[src/rtl/sums_lane_streamer.sv]
// rtl/sums_lane_streamer.sv - snapshots a wide accumulator sums bus and streams its rescaled lanes
// Optional saturation on narrowing: define SUMS_STREAM_SAT_EN (default build truncates).
module sums_lane_streamer #(
  parameter int LANES      = 18,
  parameter int LANE_BITS  = 44,
  parameter int OUT_BITS   = 16,
  parameter int FRAC_SHIFT = 12,
  localparam int IDX_W     = (LANES > 1) ? $clog2(LANES) : 1
) (
  input  logic                       clk,
  input  logic                       rst_n,
  input  logic [LANES*LANE_BITS-1:0] sums_in,
  input  logic                       sums_valid,
  output logic                       sums_ready,
  output logic [OUT_BITS-1:0]        m_data,
  output logic [IDX_W-1:0]           m_index,
  output logic                       m_last,
  output logic                       m_valid,
  input  logic                       m_ready,
  output logic                       sat_flag,
  output logic [15:0]                drop_cnt
);

  typedef enum logic {IDLE, STREAM} state_t;

  state_t                     state, state_next;
  logic [LANES*LANE_BITS-1:0] snapshot;
  logic                       capture;
  logic                       advance;
  logic [IDX_W-1:0]           next_idx;
  logic [LANE_BITS-1:0]       lane_src;
  logic [OUT_BITS-1:0]        lane_out;

  always_ff @(posedge clk or negedge rst_n) begin
    if (!rst_n) state <= IDLE;
    else        state <= state_next;
  end

  always_comb begin
    state_next = state;
    capture    = 1'b0;
    advance    = 1'b0;
    sums_ready = 1'b0;
    m_valid    = 1'b0;
    case (state)
      IDLE: begin
        sums_ready = 1'b1;
        if (sums_valid) begin
          capture    = 1'b1;
          state_next = STREAM;
        end
      end
      STREAM: begin
        m_valid = 1'b1;
        if (m_ready) begin
          if (m_last) state_next = IDLE;
          else        advance    = 1'b1;
        end
      end
      default: state_next = IDLE;
    endcase
  end

  assign next_idx = m_index + IDX_W'(1);

  // Lane 0 comes straight from the bus on capture; later lanes from the snapshot.
  always_comb begin
    lane_src = sums_in[LANE_BITS-1:0];
    if (!capture) begin
      for (int k = 0; k < LANES; k++) begin
        if (next_idx == IDX_W'(k)) lane_src = snapshot[k*LANE_BITS +: LANE_BITS];
      end
    end
  end

`ifdef SUMS_STREAM_SAT_EN
  logic signed [LANE_BITS-1:0]  shifted;
  logic [LANE_BITS-OUT_BITS:0]  upper;
  logic                         lane_sat;

  // The value fits only if every bit from the output sign bit upward agrees.
  always_comb begin
    shifted  = $signed(lane_src) >>> FRAC_SHIFT;
    upper    = shifted[LANE_BITS-1:OUT_BITS-1];
    lane_sat = !((&upper) || !(|upper));
    if (!lane_sat)                lane_out = shifted[OUT_BITS-1:0];
    else if (shifted[LANE_BITS-1]) lane_out = {1'b1, {(OUT_BITS-1){1'b0}}};
    else                          lane_out = {1'b0, {(OUT_BITS-1){1'b1}}};
  end

  always_ff @(posedge clk or negedge rst_n) begin
    if (!rst_n)       sat_flag <= 1'b0;
    else if (capture) sat_flag <= lane_sat;
    else if (advance) sat_flag <= sat_flag | lane_sat;
  end
`else
  assign lane_out = OUT_BITS'($signed(lane_src) >>> FRAC_SHIFT);
  assign sat_flag = 1'b0;
`endif

  always_ff @(posedge clk or negedge rst_n) begin
    if (!rst_n) begin
      snapshot <= '0;
      m_data   <= '0;
      m_index  <= '0;
      m_last   <= 1'b0;
    end else if (capture) begin
      snapshot <= sums_in;
      m_data   <= lane_out;
      m_index  <= '0;
      m_last   <= (LANES == 1);
    end else if (advance) begin
      m_data   <= lane_out;
      m_index  <= next_idx;
      m_last   <= (next_idx == IDX_W'(LANES - 1));
    end
  end

  // Pulses arriving while a bus is still streaming are lost; count them.
  always_ff @(posedge clk or negedge rst_n) begin
    if (!rst_n)
      drop_cnt <= '0;
    else if (sums_valid && (state == STREAM) && (drop_cnt != 16'hFFFF))
      drop_cnt <= drop_cnt + 16'd1;
  end

endmodule
[config.mk]
export PLATFORM = ihp-sg13g2
export DESIGN_NAME = sums_lane_streamer
export DESIGN_NICKNAME = d
export VERILOG_FILES = /design/src/rtl/sums_lane_streamer.sv
export SDC_FILE = /design/constraint.sdc
export NUM_CORES = 1
export LEC_CHECK = 0
export ABC_AREA = 1
export BUFFER_PORTS_ARGS = -buffer_cell sg13g2_buf_2
export CORE_ASPECT_RATIO = 1.4
export CORE_MARGIN = 25
export CORE_UTILIZATION = 35
export CTS_CLUSTER_SIZE = 5
export DETAILED_ROUTE_END_ITERATION = 6
export PLACE_DENSITY = 0.61
export SLEW_MARGIN = 20
export SYNTH_ARGS = -nofsm -noshare
export SYNTH_HDL_FRONTEND = slang
export SYNTH_SLANG_ARGS = --single-unit
[constraint.sdc]
create_clock -name clk -period 2 [get_ports clk]
set_input_delay 0.3 -clock clk [delete_from_list [all_inputs] [get_ports clk]]
set_output_delay 0.3 -clock clk [all_outputs]
set_load 0.005 [all_outputs]
==> results by group <==
Layout
  • Fillcell total: 4836
  • Layout overhead on the synthesized area: 35.18%
  • Layout Nets: 3210
  • Share of layout cells above drive strength 1: 29.91%
  • Antenna cells: 0

Clock network
  • Clock buffer depth: 3
  • CTS Sinks: 327
  • CTS clk-pin slew, worst paths: 0.02 ns
  • CTS root buffer: buf_16
  • Post-CTS Hold Buffers: 0
  • CTS tree: done
  • Clock Latency Late Sink: 0.32 ns
  • H-tree Lvls: 4
  • CTS Buf Count: 83

Timing
  • Final worst slack: -0.4188 ns
  • Fin crit share: 120.9%
  • Slew Limit Fails: 0
  • Worst-margin pin slew: 0.4084 ns
  • Tmin final: 2.419 ns
  • Max-fanout violation count: 1
  • Final setup violating endpoints: 16
  • RSZ-0062 raised after global routing: yes
  • Fmax: 0.4134 GHz
  • Worst Skew: 0.008175 ns
  • Setup Total Neg Slack: -5.613 ns
  • Fin. Hold Viols: 0
  • Worst slew margin: 83.71%

Yosys
  • Compound-Gate Fraction of Synth Area: 11.26%
  • Synthesized cell area: 0.02933 mm^2
  • Mapped Avg Cell Area: 16.86 um^2
  • Post-synthesis cell type count: 26
  • Area contributors post-synth: dfrbpq_1, mux2_1, nand2_1, a21oi_1, o21ai_1
  • Xor and xnor area share after synthesis: 0.4950%
  • Post-synth top area share: 54.63%
  • Mux contribution to synthesized area: 10.27%
  • Post-synthesis cell count: 1739
  • Synthesized flop and latch total: 327
  • Cell taking the most area after synthesis: dfrbpq_1
  • Seq/Total Area, Yosys: 54.63%
  • Post-Syn Nets: 2535
  • Combinational family with the most area after synthesis: simple AND/OR/NAND/NOR gates
  • Simple-Gate Fraction of Synth Area: 16.89%
  • Synth warnings: 1

Placement
  • GP Congestion: 0.5679
  • # port buffers: 331
  • Dpl ws: -0.5458 ns
  • DP Wirelength: 70220 um

Drt
  • Per-cell routed wire length: 34.79 um
  • Routed Antenna Nets: 0
  • Vias per cell: 5.857
  • Via count: 14215
  • Residual DRC count: 0
  • Final WL: 84440 um
  • Detailed Routing Iterations Pass 1: 5
  • Iter 0 DRT Violations: 788

Worst setup path
  • Worst path required time: 2.20 ns
  • Most Frequent Cell on Critical Path: nand2_2
  • Crit path max-delay cell type: dfrbpq_2
  • CP peak stage delay: 0.18 ns
  • CP Capture Type: flop
  • Setup Crit Path Kind: reg -> reg
  • Critical Path Source Type: flop
  • Arrival time at the worst endpoint: 2.61 ns
  • Worst Path Max Fanout: 8

Die
  • DIE AREA: 0.1156 mm^2
  • Tapcells: 0
  • Io pins: 837
  • Chip width: 294.6 um
  • Initial Util: 35.35%
  • Die height: 392.5 um
  • CORE AREA: 0.08295 mm^2
  • Rows: 90

Power and ir drop
  • Seq pwr share: 40.8%
  • Switching share of power: 28.42%
  • Internal: 25.11 mW
  • Total Power: 35.09 mW
  • Clock power share: 27.6%
  • Max IR drop VDD: 27480 uV
  • P_leak: 3020 nW
  • Switching power: 9.970 mW
  • Comb pwr share: 31.6%
  • Power Dens Cells: 885.1 mW/mm^2

Global routing
  • GRT overflow: 0
  • Vias in the first global route: 15172
  • Initial antenna violation count: 0
  • First-pass GRT wire length: 118800 um
  • Pin count of the biggest net entering global routing: 17
  • GRT Total Usage: 9.417%

Outcome
  • Violated checks: max-fanout violations, negative setup slack
  • Status: complete, but fails checks

Min path
  • Worst hold path class: in -> reg

Flow run
  • Max-Cap Viols: 0
-- power groups by stage --
stage,clock (mW),combinational [mW],sequential (mW)
3_3_place_gp,0,10.0,14.3
5_1_grt,9.98,12.3,14.5
3_5_place_dp,0,10.1,14.4
4_1_cts,9.71,11.0,14.3
2_1_floorplan,0,6.41,13.8
6_report,9.68,11.1,14.3
-- timing repair --
| action | 4_1_cts | 5_1_grt |
|---|---|---|
| setup endpoints to repair | 16 | 29 |
| setup buffers | 27 | 9 |
| pin swaps | 42 | 32 |
| resized for setup | 121 | 36 |
-- cells by family after synthesis --
| kind of cell | Yosys count |
|---|---|
| multiplexers | 166 |
| AND/OR/NAND/NOR | 611 |
| AO/OA/AOI/OAI | 355 |
| XOR/XNOR | 10 |
| other | 1 |
| buffers and inverters | 269 |
| flip-flops | 327 |
-- metrics by stage --
| stage | utilization (%) | instance area, um^2 | hold slack (ns) | std cells |
|---|---|---|---|---|
| after CTS | 47.56 | 39450 | 0.09688 | 2418 |
| after global placement | 41.33 | 34290 | 0.2794 | 2295 |
| after detailed placement | 41.33 | 34290 | 0.2803 | 2295 |
| after floorplan | - | 29330 | 0.2705 | 1739 |
| after global routing | 47.79 | 39640 | 0.09286 | 2427 |
| final | 47.79 | 39640 | 0.1506 | 2427 |
-- flip-flops by register name (all words and copies together), names as in the netlist --
| name | flops |
|---|---|
| m_data | 16 |
| state | 1 |
| snapshot | 288 |
| drop_cnt | 16 |
| m_last | 1 |
| m_index | 5 |
-- per-layer routing --
layer / GRT usage (%) / wire length, um / vias up
Metal5: 0 / 0 / -
Metal4: 0.3459 / 3510 / 0
Metal3: 18.00 / 45200 / 379
Metal2: 19.36 / 35730 / 6448
Metal1: - / - / 7388
-- synthesized netlist by cell type (all sizes together) --
cell type  instances
a21o               1
a21oi            178
a22oi             16
buf              108
dfrbpq           327
inv              161
mux2             166
nand2            435
nand2b            29
nand3             95
nor2              37
nor2b              8
nor3               6
nor4               1
o21ai            160
tielo              1
xnor2              7
xor2               3
-- final cells by class --
| class | count | area (um^2) | area share (%) |
|---|---|---|---|
| Timing Repair Buffer | 698 | 6443 | 16.25 |
| Inverter | 161 | 896.3 | 2.261 |
| Clock buffer | 98 | 4424 | 11.16 |
| Sequential cell | 327 | 16030 | 40.43 |
| Tie cell | 1 | 7.258 | 0.01831 |
| Multi-Input combinational cell | 1142 | 11840 | 29.88 |
-- placed cells by master, fill, tap and decap left out, drive strengths merged --
master	n
inv	161
dfrbpq	327
o21ai	160
tielo	1
nor2b	8
nand2	435
xnor2	7
nand2b	29
nor4	1
nand3	95
nor3	6
a21oi	178
a21o	1
a22oi	16
buf	796
mux2	166
xor2	3
nor2	37
-- critical path, delay by kind of cell, from the launching register on --
kind                   cells  cell delay (ns)
DFF                        1             0.18
AOI/OAI and AO/OA          2             0.10
buffers and inverters      5             0.47
and+or+nand+nor           23             1.52
-- final timing paths --
path	startpoint	endpoint	slack (ns)	cells past startpoint
min in group asynchronous	rst_n	snapshot[57]	0.40	3
setup / recovery	m_index[1]	m_data[3]	-0.42	30
hold reg to reg	drop_cnt[12]	drop_cnt[12]	0.29	1
max in group asynchronous	rst_n	snapshot[104]	1.11	5
hold / removal	sums_in[587]	snapshot[587]	0.15	3
setup reg to reg	m_index[1]	m_data[3]	-0.42	30
Power figures use the tool's default switching activity.
